**src/rtl/axi4_r_sender_burst.sv**
```systemverilog
// R-channel sender for the RAB read path: forwards master R beats to the slave port and
// answers every dropped read with a full-length error burst, switching only at burst boundaries.
module axi4_r_sender_burst #(
  parameter int unsigned AXI_DATA_WIDTH  = 32,
  parameter int unsigned AXI_ID_WIDTH    = 4,
  parameter int unsigned AXI_USER_WIDTH  = 4,
  parameter int unsigned DROP_FIFO_DEPTH = 4,
  parameter logic [1:0]  ERR_RESP        = 2'b10,
  parameter int unsigned CNT_WIDTH       = 16
) (
  input  logic                      axi4_aclk,
  input  logic                      axi4_arst,

  input  logic [AXI_ID_WIDTH-1:0]   trans_id,
  input  logic [7:0]                trans_len,
  input  logic                      trans_drop,
  output logic                      trans_drop_ready,

  output logic [AXI_ID_WIDTH-1:0]   s_axi4_rid,
  output logic [AXI_DATA_WIDTH-1:0] s_axi4_rdata,
  output logic [1:0]                s_axi4_rresp,
  output logic                      s_axi4_rlast,
  output logic [AXI_USER_WIDTH-1:0] s_axi4_ruser,
  output logic                      s_axi4_rvalid,
  input  logic                      s_axi4_rready,

  input  logic [AXI_ID_WIDTH-1:0]   m_axi4_rid,
  input  logic [AXI_DATA_WIDTH-1:0] m_axi4_rdata,
  input  logic [1:0]                m_axi4_rresp,
  input  logic                      m_axi4_rlast,
  input  logic [AXI_USER_WIDTH-1:0] m_axi4_ruser,
  input  logic                      m_axi4_rvalid,
  output logic                      m_axi4_rready,

  output logic [CNT_WIDTH-1:0]      err_burst_cnt
);

  localparam int unsigned PTR_W   = (DROP_FIFO_DEPTH > 1) ? $clog2(DROP_FIFO_DEPTH) : 1;
  localparam int unsigned ENTRY_W = AXI_ID_WIDTH + 8;

  localparam logic [PTR_W:0]     FIFO_FULL = (PTR_W + 1)'(DROP_FIFO_DEPTH);
  localparam logic [PTR_W:0]     FIFO_ONE  = (PTR_W + 1)'(1);
  localparam logic [PTR_W-1:0]   PTR_ONE   = PTR_W'(1);
  localparam logic [CNT_WIDTH-1:0] ERR_ONE = CNT_WIDTH'(1);

  typedef enum logic [1:0] {
    IDLE,
    FWD,
    DROP
  } state_t;

  state_t state, state_next;

  logic [ENTRY_W-1:0]      fifo_mem [DROP_FIFO_DEPTH];
  logic [PTR_W-1:0]        wr_ptr;
  logic [PTR_W-1:0]        rd_ptr;
  logic [PTR_W:0]          fifo_cnt;
  logic                    fifo_empty;
  logic                    push;
  logic                    pop;
  logic [AXI_ID_WIDTH-1:0] head_id;
  logic [7:0]              head_len;
  logic [7:0]              beat_cnt;
  logic                    err_last;
  logic                    s_hs;
  logic                    m_hs;

  assign fifo_empty       = (fifo_cnt == '0);
  assign trans_drop_ready = (fifo_cnt != FIFO_FULL);
  assign push             = trans_drop & trans_drop_ready;
  assign head_id          = fifo_mem[rd_ptr][ENTRY_W-1:8];
  assign head_len         = fifo_mem[rd_ptr][7:0];
  assign err_last         = (beat_cnt == head_len);
  assign s_hs             = s_axi4_rvalid & s_axi4_rready;
  assign m_hs             = m_axi4_rvalid & m_axi4_rready;
  assign pop              = (state == DROP) & s_hs & err_last;

  // Drop-request storage carries no reset: entries are only read once the count says they are valid.
  always_ff @(posedge axi4_aclk) begin
    if (push) begin
      fifo_mem[wr_ptr] <= {trans_id, trans_len};
    end
  end

  always_ff @(posedge axi4_aclk) begin
    if (axi4_arst) begin
      wr_ptr   <= '0;
      rd_ptr   <= '0;
      fifo_cnt <= '0;
    end else begin
      if (push) begin
        wr_ptr <= wr_ptr + PTR_ONE;
      end
      if (pop) begin
        rd_ptr <= rd_ptr + PTR_ONE;
      end
      unique case ({push, pop})
        2'b10:   fifo_cnt <= fifo_cnt + FIFO_ONE;
        2'b01:   fifo_cnt <= fifo_cnt - FIFO_ONE;
        default: fifo_cnt <= fifo_cnt;
      endcase
    end
  end

  always_ff @(posedge axi4_aclk) begin
    if (axi4_arst) begin
      state         <= IDLE;
      beat_cnt      <= '0;
      err_burst_cnt <= '0;
    end else begin
      state <= state_next;
      if ((state == DROP) && s_hs) begin
        beat_cnt <= err_last ? 8'd0 : beat_cnt + 8'd1;
      end
      if (pop && (err_burst_cnt != '1)) begin
        err_burst_cnt <= err_burst_cnt + ERR_ONE;
      end
    end
  end

  // Queued drops only win in IDLE, so a master burst already in flight always finishes first.
  always_comb begin
    state_next    = state;
    s_axi4_rid    = m_axi4_rid;
    s_axi4_rdata  = m_axi4_rdata;
    s_axi4_rresp  = m_axi4_rresp;
    s_axi4_rlast  = m_axi4_rlast;
    s_axi4_ruser  = m_axi4_ruser;
    s_axi4_rvalid = m_axi4_rvalid;
    m_axi4_rready = s_axi4_rready;

    unique case (state)
      IDLE: begin
        if (!fifo_empty) begin
          s_axi4_rvalid = 1'b0;
          m_axi4_rready = 1'b0;
          state_next    = DROP;
        end else if (m_hs && !m_axi4_rlast) begin
          state_next = FWD;
        end
      end
      FWD: begin
        if (m_hs && m_axi4_rlast) begin
          state_next = IDLE;
        end
      end
      DROP: begin
        s_axi4_rvalid = 1'b1;
        s_axi4_rid    = head_id;
        s_axi4_rresp  = ERR_RESP;
        s_axi4_rdata  = '0;
        s_axi4_ruser  = '0;
        s_axi4_rlast  = err_last;
        m_axi4_rready = 1'b0;
        if (s_hs && err_last) begin
          state_next = IDLE;
        end
      end
      default: begin
        state_next = IDLE;
      end
    endcase
  end

endmodule

```
**config.mk**
```make
export PLATFORM = ihp-sg13g2
export DESIGN_NAME = axi4_r_sender_burst
export DESIGN_NICKNAME = d
export VERILOG_FILES = /design/src/rtl/axi4_r_sender_burst.sv
export SDC_FILE = /design/constraint.sdc
export NUM_CORES = 1
export LEC_CHECK = 0
export ABC_AREA = 0
export BUFFER_PORTS_ARGS = -buffer_cell sg13g2_buf_1
export CAP_MARGIN = 25
export CORE_AREA = 18 18 169 172
export DETAILED_ROUTE_END_ITERATION = 7
export DIE_AREA = 0 0 187 190
export SYNTH_ARGS = -nofsm -noshare
export SYNTH_HDL_FRONTEND = slang
export SYNTH_SLANG_ARGS = --single-unit
```
**constraint.sdc**
```tcl
create_clock -name axi4_aclk -period 1.7 [get_ports axi4_aclk]
set_input_delay 0.34 -clock axi4_aclk [delete_from_list [all_inputs] [get_ports axi4_aclk]]
set_output_delay 0.34 -clock axi4_aclk [all_outputs]
set_load 0.1 [all_outputs]
```
# Yosys cells after proc, flatten, opt, wreduce, memory -nomap -nowiden
# Memory sizes are Yosys's and may differ from the RTL's. A register that Yosys moved wholly into a read port is not among the register bits.
# Index checks and enable logic that the tools add are counted.
dict set report word_totals {
  reg_bits 33
  ram_bits 48
  out_inout_bits 62
  memories 1
}
# name words width read_ports rd_clocked_by_memory_dff write_ports line
set memory_table {}
lappend memory_table {fifo_mem 4 12 1 1 1 54} ;# logic [ENTRY_W-1:0] fifo_mem [DROP_FIFO_DEPTH];
dict set report classes {
  add_sub_neg 6
  n_eq_ne 10
  muxes 20
  bitwise_logic 5
  n_reduce_logical 10
}
# cell n
set ops {}
lappend ops {{$mux W32} 1}
lappend ops {{$add A16 B1 Y16 const B} 1}
lappend ops {{$ne A16 B16 Y1 const B} 1}
lappend ops {{$mux W2} 7}
lappend ops {{$add A8 B1 Y8 const B} 1}
lappend ops {{$eq A8 B8 Y1} 1}
lappend ops {{$mux W4} 2}
lappend ops {{$mux W8} 1}
lappend ops {{$ne A3 B3 Y1 const B} 2}
lappend ops {{$pmux W2 S3} 1}
lappend ops {{$pmux W3 S2} 1}
lappend ops {{$and A1 B1 Y1} 5}
lappend ops {{$logic_and A1 B1 Y1} 5}
lappend ops {{$mux W1} 5}
lappend ops {{$add A2 B1 Y2 const B} 2}
lappend ops {{$eq A2 B1 Y1 const B} 2}
lappend ops {{$eq A2 B2 Y1 const B} 2}
lappend ops {{$pmux W1 S2} 2}
lappend ops {{$add A3 B1 Y3 const B} 1}
lappend ops {{$logic_not A3 Y1} 1}
lappend ops {{$reduce_and A3 Y1} 1}
lappend ops {{$sub A3 B1 Y3 const B} 1}
lappend ops {{$logic_not A2 Y1} 1}
lappend ops {{$ne A2 B1 Y1 const B} 1}
lappend ops {{other kinds (3)} 3}

# Depth between registers and ports, before layout
# Gate-level depths: netlist of run 1.
dict set report depth {
  ltp_word 8
  ltp_mapped 10
}

# Worst setup path after synthesis of run 1
# OpenSTA, ideal clock, no wires.
dict set report synth_timing {
  kind {register to register}
  from {register fifo_cnt[0]}
  to {memory fifo_mem[1][10] (netlist name)}
  arrival_time_ps 1771
  required_time_ps 1578
  setup_slack_ps -193
  stages_incl_launch_ff 11
  synth_period_minus_slack_ps 1893
  cell_sequence {dfrbpq_1 > buf_1 > nor2_1 > nand2_1 > and2_1 > buf_1 > nand2_1 > or2_1 > buf_1 > buf_1 > mux2_1}
}
dict set report synth_between {
  elab_chain_cells 4
}
# item line
set synth_rtl {}
lappend synth_rtl {{from (decl)} 57} ;# logic [PTR_W:0] fifo_cnt;
lappend synth_rtl {{from (signal assigned)} 98} ;# 2'b10: fifo_cnt <= fifo_cnt + FIFO_ONE;
lappend synth_rtl {{from (signal assigned)} 99} ;# 2'b01: fifo_cnt <= fifo_cnt - FIFO_ONE;
lappend synth_rtl {{from (signal assigned)} 100} ;# default: fifo_cnt <= fifo_cnt;
lappend synth_rtl {{$ne A3 B3 Y1} 69} ;# assign trans_drop_ready = (fifo_cnt != FIFO_FULL);
lappend synth_rtl {{net trans_drop_ready} 17} ;# output logic trans_drop_ready,
lappend synth_rtl {{$and A1 B1 Y1} 70} ;# assign push = trans_drop & trans_drop_ready;
lappend synth_rtl {{$mux W1} 80} ;# if (push) begin
lappend synth_rtl {{$mux W1 (implied by the code)} 81} ;# fifo_mem[wr_ptr] <= {trans_id, trans_len};
lappend synth_rtl {{to (decl)} 54}
# The timed path passes the listed nets, and every way through them passes these cells.

==> impl_metrics.toml, run 1 <==
[status]
run_status = "complete, but fails checks"
violations = "fanout limit, setup timing"

[sta]
fanout_violations = 1
final_report_hold_violation_count = 0
max_clock_freq_mhz = 539
max_slew_margin_pct = 83.0
tns_ns = -0.156
setup_ws_ns = -0.156
final_period_minus_worst_setup_slack_ns = 1.86
finClkSkew_ns = 0.00675
unrepaired_setup_endpoints_after_global_routing = "true"
timing_worst_slew_pin_value_ns = 0.427
final_max_slew_viol_count = 0
final.period_utilization_pct = 109
setup_viol = 1

[logic_synthesis]
netlist_area_sq_mm = 0.00779
post_synth_most_frequent_cells = "83 x sg13g2_dfrbpq_1, 56 x sg13g2_mux2_1, 46 x sg13g2_and2_1"
ys_seq_elements = 83
synth-warning-count = 1
synth_cell_types = 30
dominantRegCellSynth = "sg13g2_dfrbpq_1"
netlist.area_leader.share_pct = 52.2
yosys.area.top_type = "sg13g2_dfrbpq_1"
synth_top_cells_by_area = "sg13g2_dfrbpq_1 52%, sg13g2_mux2_1 13%, sg13g2_mux4_1 5.9%"
synthCells = 378
yosys.cell_count.top_type = "sg13g2_dfrbpq_1"
seq_area_frac_synth_pct = 52.2
post_synth.cell_area_avg_sq_um = 20.6

[final_layout]
insertedDiodeCount = 0
multiInputGateArea_sq_mm = 0.00343
filler_cells_inserted = 1317
final_core_area_utilization_pct = 46.3
syn_to_final_growth_pct = 35.5
net_count_reported_at_finish = 672
seqCellArea_sq_mm = 0.00407
post_route_cells_drive_above_1_share_pct = 14.1

[clock_tree]
worst_skew_pair.late_latency_ns = 0.30
max_buffers_root_to_sink = 2
cts_buffers = 17
tritoncts_clock_tree = "done"
clk_transition_reported_paths_ns = 0.03
cts.sink_count = 83
htree_num_levels = 4
ctsRootBufferMaster = "sg13g2_buf_8"

[placement]
detailed_place_hpwl_microns = 12300
port_buffers = 121
globalplace.congestion = 0.488

[detailed_routing]
routed-via-count = 3195
dr.first_iter.drc_count = 162
vias_per_cell = 5.13
drc = 0
post_route_ant_nets = 0
routed_wire_length_microns = 15200
detailedRoute.firstPassIterationCount = 4
avgRoutedWirePerCell_microns = 24.4

[die]
start_util_pct = 34.2
rows = 40
io_pins = 122
nWellTaps = 0
die_w_microns = 187
die_height_microns = 190
die-area_sq_mm = 0.0355
design.core.area_sq_mm = 0.0228

[job]
maxCapViolations = 0

[power]
max-vdd-ir-drop_v = 0.00535
power.static_leakage_nw = 839
pwr_density_cell_mw_per_mm2 = 625

[setup_path]
cp_data_arrival_time_ns = 1.52
capturing_element_type_of_the_critical_path = "output port"
cp_data_required_time_ns = 1.36
timing.critical_path.from_type = "register"
setup.worst_path.class = "register to output port"
path_max_fanout = 7

[global_routing]
via_count_of_the_first_global_routing_pass = 3452
grt_antenna_before_repair = 0
grt_first_pass_wirelength_microns = 23500
grt_max_degree = 17
global_route.overflow_total = 0
grtUsageTotal_pct = 5.89

[worst_hold_path]
hold_path.class = "input pin to register"
-- registers in the layout, summed over array words and instances, names as in the netlist, named ones only --
name,cells
fifo_cnt,3
state,2
rd_ptr,2
beat_cnt,8
err_burst_cnt,16
fifo_mem,48
wr_ptr,2
-- layout make-up --
cell class,count,share of cell area [%]
inverter,4,0.206
sequential,83,38.6
clock buffer,17,7.10
timing repair buffer,158,15.3
tie,83,5.71
clock inverter,13,0.670
multi-input combinational,265,32.5
-- through the flow --
step | instances | hold slack, ns | setup WS [ns] | total power [mW] | instance area, sq um
after global placement | 588 | 0.309 | 0.0592 | 4.50 | 9590
after CTS | 625 | 0.261 | -0.160 | 6.65 | 10500
final | 623 | 0.269 | -0.156 | 6.60 | 10600
after floorplan | 460 | 0.283 | 0.0208 | 4.17 | 8400
after global routing | 623 | 0.251 | -0.229 | 6.83 | 10600
after detailed placement | 588 | 0.310 | -0.00485 | 4.52 | 9590
-- where the power goes --
| part | internal, mW | switching, mW | total (mW) |
|---|---|---|---|
| combinational | 0.500 | 0.736 | 1.24 |
| clock | 1.43 | 0.653 | 2.08 |
| sequential | 3.13 | 0.143 | 3.28 |
-- worst paths after layout --
check | startpoint | endpoint | slack (ns) | cells after the start
max | register | s_axi4_rlast | -0.16 | 8
min | trans_len[0] | fifo_mem[1][0] | 0.27 | 2
max reg2reg | register | err_burst_cnt[13] | 0.05 | 10
min reg2reg | state[0] | state[1] | 0.30 | 1
-- kinds of logic after synthesis --
group           count (synthesis)  share of synthesized area, %
buf+inv                        29                          4.10
simple gates                  148                          16.8
xor+xnor                       30                          5.59
flops                          83                          52.2
other cells                     1                        0.0931
mux                            68                          18.9
compound gates                 19                          2.30
-- worst max-delay path, cell delays in order (launching register included) --
cell	delay, ns
sg13g2_dfrbpq_2	0.20
sg13g2_buf_8	0.10
sg13g2_mux4_1	0.23
sg13g2_xnor2_1	0.07
sg13g2_nand4_1	0.17
sg13g2_buf_1	0.11
sg13g2_nor2_2	0.08
sg13g2_mux2_2	0.15
sg13g2_buf_16	0.10
-- what timing repair did --
action / in CTS / in global routing
cloned: 0 / 0
resized for setup: 11 / 11
endpoints found under the setup margin: 25 / 43
setup buffers: 12 / 1
pin swaps: 11 / 6
hold buffers: 0 / 0
endpoints found under the hold margin: 0 / 0
-- metal layers --
metal	up-vias	wire length [microns]	GRT usage [%]
Metal3	30	6570	9.02
Metal5	-	0	0
Metal4	0	127	0
Metal2	1397	8530	15.1
Metal1	1768	-	-
-- cell usage in the layout, fill, tap and decap left out, drive strengths merged, types with 2 or more instances in the layout --
| cell type | instances |
|---|---|
| nor4 | 2 |
| a21oi | 9 |
| xnor2 | 15 |
| mux4 | 12 |
| nand2b | 4 |
| and2 | 46 |
| buf | 175 |
| nand2 | 17 |
| o21ai | 6 |
| nand4 | 8 |
| dfrbpq | 83 |
| nor2 | 36 |
| nand3 | 10 |
| xor2 | 15 |
| nor3 | 10 |
| nor2b | 6 |
| and4 | 3 |
| a22oi | 4 |
| inv | 17 |
| mux2 | 56 |
| or2 | 3 |
| and3 | 2 |
| tiehi | 83 |
Power figures use the tool's default switching activity.
==> inputs of run 2 (changes only) <==
--- a/config.mk
+++ b/config.mk
@@ -8,9 +8,10 @@
 export ABC_AREA = 0
 export BUFFER_PORTS_ARGS = -buffer_cell sg13g2_buf_1
 export CAP_MARGIN = 25
-export CORE_AREA = 18 18 169 172
+export CORE_AREA = 18 18 146 149
 export DETAILED_ROUTE_END_ITERATION = 7
-export DIE_AREA = 0 0 187 190
+export DIE_AREA = 0 0 164 167
+export PLACE_DENSITY = 0.77
 export SYNTH_ARGS = -nofsm -noshare
 export SYNTH_HDL_FRONTEND = slang
 export SYNTH_SLANG_ARGS = --single-unit
==> impl_metrics.toml, run 2 (synthesized netlist as in run 1, its figures left out) <==
[sta]
unrepaired_setup_endpoints_after_global_routing = "true"
max_slew_margin_pct = 82.7
setup_viol = 1
tns_ns = -0.177
fanout_violations = 1
setup_ws_ns = -0.177
finClkSkew_ns = 0.00930
final_report_hold_violation_count = 0
final.period_utilization_pct = 110
max_clock_freq_mhz = 533
timing_worst_slew_pin_value_ns = 0.433
final_max_slew_viol_count = 0
final_period_minus_worst_setup_slack_ns = 1.88

[global_routing]
grtUsageTotal_pct = 7.36
grt_antenna_before_repair = 0
grt_max_degree = 17
grt_first_pass_wirelength_microns = 23000
via_count_of_the_first_global_routing_pass = 3410
global_route.overflow_total = 0

[final_layout]
syn_to_final_growth_pct = 29.1
reg.largest.list = "fifo_mem x48, err_burst_cnt x16, beat_cnt x8"
filler_cells_inserted = 811
layout_commonest_cell = "sg13g2_buf_1"
seqCellArea_sq_mm = 0.00407
insertedDiodeCount = 0
largest_register_ffs = 48
registers.top_by_ff_count = "fifo_mem"
final_core_area_utilization_pct = 61.3
highest_count_cells_in_the_layout_ignoring_fill_and_taps = "99 x sg13g2_buf_1, 83 x sg13g2_tiehi, 81 x sg13g2_dfrbpq_1, 55 x sg13g2_mux2_1, 46 x sg13g2_and2_1"
multiInputGateArea_sq_mm = 0.00342
final_cells = 623
net_count_reported_at_finish = 672
post_route_cells_drive_above_1_share_pct = 13.8

[setup_path]
path_max_fanout = 6
setup.worst_path.class = "register to output port"
capturing_element_type_of_the_critical_path = "output port"
cp_data_required_time_ns = 1.36
cp_data_arrival_time_ns = 1.54
timing.critical_path.from_type = "register"

[die]
die_height_microns = 167
design.core.area_sq_mm = 0.0164
io_pins = 122
rows = 34
die_w_microns = 164
die-area_sq_mm = 0.0274
nWellTaps = 0
start_util_pct = 47.5

[placement]
dpl.cell_count = 587
port_buffers = 121
detailed_place_hpwl_microns = 11900
globalplace.congestion = 0.542

[clock_tree]
ctsRootBufferMaster = "sg13g2_buf_4"
cts_buffers = 17
worst_skew_pair.late_latency_ns = 0.34
cts.hold.buffers_added = 0
tritoncts_clock_tree = "done"
htree_num_levels = 4
cts.sink_count = 83
clk_transition_reported_paths_ns = 0.04
max_buffers_root_to_sink = 2

[power]
power_switching_share_pct = 24.3
clock_power_share_pct = 21.8
p_switching_mw = 1.39
power.static_leakage_nw = 465
cell_int_power_mw = 4.34
max-vdd-ir-drop_v = 0.0161
combinationalPowerShare_pct = 21.2
pwr-share-seq_pct = 56.9
pwr_density_cell_mw_per_mm2 = 569
p_total_mw = 5.73

[detailed_routing]
avgRoutedWirePerCell_microns = 23.5
routed-via-count = 3200
vias_per_cell = 5.14
drc = 0
routed_wire_length_microns = 14700
detailedRoute.firstPassIterationCount = 4
post_route_ant_nets = 0
dr.first_iter.drc_count = 134

[worst_hold_path]
hold_path.class = "input pin to register"
holdCritStartpoint = "trans_len[0]"

[status]
run_status = "complete, but fails checks"
violations = "fanout limit, setup timing"

[job]
maxCapViolations = 0
run 2: cell count changes in the layout (fill, tap and decap cells not counted):
cell / delta
sg13g2_buf_2: +19
sg13g2_buf_16: -17
sg13g2_buf_4: -16
sg13g2_buf_8: +15
sg13g2_nor2_1: +2
sg13g2_nor2_2: -2
sg13g2_buf_1: -1
sg13g2_dfrbpq_1: +1
sg13g2_dfrbpq_2: -1
run 2: worst paths after layout:
kind,slack (ns),cells after the start,endpoint
min,0.23,2,fifo_mem[3][0]
max,-0.18,8,s_axi4_rlast
max reg2reg,0.03,10,err_burst_cnt[13]
min reg2reg,0.30,1,state[1]
run 2: power groups by stage:
stage          sequential, mW  combinational, mW  clock, mW
4_1_cts                  3.27               1.21       1.27
6_report                 3.26               1.22       1.25
2_1_floorplan            3.24              0.930          0
3_5_place_dp             3.29               1.20          0
5_1_grt                  3.29               1.29       1.35
3_3_place_gp             3.29               1.18          0
run 2: repair_timing:
action,CTS,global route
pin swaps,11,3
setup endpoints to repair,26,54
setup buffers,8,1
gates resized for setup,6,7
gates cloned,0,0
run 2: layout make-up:
class | instances | share of cell area [%]
Clock buffer | 17 | 3.89
Clock inverter | 13 | 0.703
Inverter | 4 | 0.216
Multi-Input combinational cell | 265 | 34.0
Sequential cell | 83 | 40.4
Tie cell | 83 | 5.99
Timing Repair Buffer | 158 | 14.8
run 2: routing by layer:
metal | global-route usage (%) | vias to the layer above | wire [microns]
Metal1 | - | 1766 | -
Metal2 | 17.9 | 1411 | 7530
Metal3 | 12.1 | 23 | 7030
Metal4 | 0 | 0 | 99
Metal5 | 0 | - | 0
run 2: critical path, cell delays in order (launching register included):
cell and delay (ns):
sg13g2_dfrbpq_2 0.20, sg13g2_buf_8 0.10, sg13g2_mux4_1 0.25, sg13g2_xnor2_1 0.11, sg13g2_nand4_1 0.15, sg13g2_buf_1 0.10
sg13g2_nor2_2 0.05, sg13g2_mux2_2 0.11, sg13g2_buf_8 0.11
run 2: per-stage QoR:
| stage | hold slack, ns | cell area [sq um] | setup WS [ns] |
|---|---|---|---|
| finish | 0.226 | 10100 | -0.177 |
| global route | 0.205 | 10100 | -0.310 |
| CTS | 0.207 | 10000 | -0.200 |
| detailed placement | 0.309 | 9500 | -0.00297 |
| global placement | 0.308 | 9500 | 0.0337 |
| floorplan | 0.283 | 8400 | 0.0208 |
==> inputs of run 3 (changes only) <==
--- a/config.mk
+++ b/config.mk
@@ -8,10 +8,10 @@
 export ABC_AREA = 0
 export BUFFER_PORTS_ARGS = -buffer_cell sg13g2_buf_1
 export CAP_MARGIN = 25
-export CORE_AREA = 18 18 146 149
+export CORE_AREA = 18 18 140 143
 export DETAILED_ROUTE_END_ITERATION = 7
-export DIE_AREA = 0 0 164 167
-export PLACE_DENSITY = 0.77
+export DIE_AREA = 0 0 158 161
+export PLACE_DENSITY = 0.81
 export SYNTH_ARGS = -nofsm -noshare
 export SYNTH_HDL_FRONTEND = slang
 export SYNTH_SLANG_ARGS = --single-unit
==> constraint.sdc (replaced) <==
create_clock -name axi4_aclk -period 2 [get_ports axi4_aclk]
set_input_delay 0.4 -clock axi4_aclk [delete_from_list [all_inputs] [get_ports axi4_aclk]]
set_output_delay 0.4 -clock axi4_aclk [all_outputs]
set_load 0.1 [all_outputs]
==> impl_metrics.toml, run 3 (synthesized netlist as in run 1, its figures left out) <==
[status]
run_status = "complete, but fails checks"
violations = "fanout limit, setup timing"

[global_routing]
groute.layer.metal4.usage_pct = 0
grt_antenna_before_repair = 0
grt_max_degree = 17
global_route.peak_usage_layer = "Metal2"
grtUsagemetal2_pct = 20.5
grt_first_pass_wirelength_microns = 23100
grtUsageTotal_pct = 7.96
via_count_of_the_first_global_routing_pass = 3447
global_route.overflow_total = 0
use_metal3_pct = 12.2

[clock_tree]
ctsRootBufferMaster = "sg13g2_buf_4"
cts.sink_count = 83
cts_buffers = 17
worst_skew_pair.late_latency_ns = 0.33
max_buffers_root_to_sink = 2
clk_transition_reported_paths_ns = 0.04
htree_num_levels = 4
cts.hold.buffers_added = 0
tritoncts_clock_tree = "done"

[placement]
detailed_place_hpwl_microns = 11900
port_buffers = 121
globalplace.congestion = 0.501
pre_cts_ws_ns = 0.140

[detailed_routing]
routed-via-count = 3248
vias_per_cell = 5.26
avgRoutedWirePerCell_microns = 24.1
routed_wire_length_microns = 14900
detailedRoute.firstPassIterationCount = 4
drc = 0
dr.first_iter.drc_count = 174
post_route_ant_nets = 0

[worst_hold_path]
hold_path.class = "input pin to register"
holdCritStartpoint = "axi4_arst"
timing.hold.worst_endpoint = "err_burst_cnt[15]"
hold-path-cell-count = 2

[final_layout]
post_route_cells_drive_above_1_share_pct = 7.94
largest_register_ffs = 48
net_count_reported_at_finish = 666
layout_commonest_cell = "sg13g2_buf_1"
syn_to_final_growth_pct = 25.5
highest_count_cells_in_the_layout_ignoring_fill_and_taps = "127 x sg13g2_buf_1, 83 x sg13g2_tiehi, 81 x sg13g2_dfrbpq_1, 56 x sg13g2_mux2_1, 46 x sg13g2_and2_1"
registers.top_by_ff_count = "fifo_mem"
reg.largest.list = "fifo_mem x48, err_burst_cnt x16, beat_cnt x8"
insertedDiodeCount = 0

[die]
io_pins = 122
start_util_pct = 53.1
rows = 32
die_height_microns = 161
nWellTaps = 0
design.core.area_sq_mm = 0.0147
die_w_microns = 158
die-area_sq_mm = 0.0254

[power]
power_switching_share_pct = 24.6
p_switching_mw = 1.19
pwr-share-seq_pct = 57.8
clock_power_share_pct = 22.1
pwr_density_cell_mw_per_mm2 = 493
cell_int_power_mw = 3.63
combinationalPowerShare_pct = 20.1
max-vdd-ir-drop_v = 0.00417
p_total_mw = 4.82
power.static_leakage_nw = 367

[sta]
fanout_violations = 1
final_report_hold_violation_count = 0
final.period_utilization_pct = 101
max_clock_freq_mhz = 494
unrepaired_setup_endpoints_after_global_routing = "true"
setup_ws_ns = -0.0236
final_period_minus_worst_setup_slack_ns = 2.02
finClkSkew_ns = 0.00424
final_max_slew_viol_count = 0
timing_worst_slew_pin_value_ns = 0.441
setup_viol = 1
max_slew_margin_pct = 82.4

[setup_path]
path_max_fanout = 6
timing.critical_path.slowest_stage_cell = "sg13g2_dfrbpq_2"
reg2reg_to = "fifo_cnt[2]"
timing.critical_path.from_type = "register"
r2r_slack_ns = 0.13
critical_path.cell_chain = "buf_8 > mux4_1 > xnor2_1 > nand4_1 > nor2_2 > mux2_1 > buf_8"
cp_data_arrival_time_ns = 1.62
max_stage_delay_ns = 0.25
crit_buf_inv = 2
setup.worst_path.class = "register to output port"
worst-r2r-cell-count = 10
crit_top_cell = "sg13g2_buf_8"
critical-path-top-delay-family = "multiplexers"
cp_data_required_time_ns = 1.60
capturing_element_type_of_the_critical_path = "output port"

[job]
maxCapViolations = 0
-- run 3: routing by layer --
metal	part of all wire [%]	wire, microns
Metal5	0	0
Metal4	2.0	299
Metal3	44	6550
Metal2	54	8040
-- run 3: worst max-delay path by stage --
| stage | start | to | slack (ns) | cells after the start |
|---|---|---|---|---|
| detailed placement | register | fifo_cnt[2] | 0.14 | 9 |
| floorplan | fifo_cnt[0] | fifo_mem[1][10] | 0.11 | 10 |
| global route | register | s_axi4_rlast | -0.15 | 7 |
| CTS | register | s_axi4_rlast | -0.02 | 7 |
| global placement | register | err_burst_cnt[7] | 0.22 | 10 |
| finish | register | s_axi4_rlast | -0.02 | 7 |
-- run 3: what timing repair did --
item | 4_1_cts | 5_1_grt
endpoints found under the setup margin | 5 | 11
gates resized for setup | 5 | 12
setup buffers | 1 | 1
pin swaps | 2 | 1
-- run 3: power by group through the flow --
| stage | logic (mW) | registers (mW) | clock network, mW |
|---|---|---|---|
| after floorplan | 0.788 | 2.75 | 0 |
| after global placement | 0.929 | 2.80 | 0 |
| after detailed placement | 0.947 | 2.81 | 0 |
| after CTS | 0.957 | 2.79 | 1.09 |
| after global routing | 1.03 | 2.81 | 1.16 |
| final | 0.970 | 2.79 | 1.07 |
-- run 3: area by class of cell --
cell class                 instances  area [sq um]
sequential                        83          4070
fill                             699          4910
tie                               83           602
inverter                           4          21.8
multi-input combinational        265          3400
timing repair buffer             152          1220
clock inverter                    13          70.8
clock buffer                      17           392
-- run 3: through the flow --
step,hold WS [ns],cell area (sq um),util (%),TNS [ns],instances
floorplan,0.283,8390,-,0,460
global placement,0.308,9240,62.9,0,585
detailed placement,0.311,9240,62.9,0,585
CTS,0.250,9720,66.2,-0.0151,616
global route,0.244,9780,66.6,-0.166,617
finish,0.258,9780,66.6,-0.0236,617
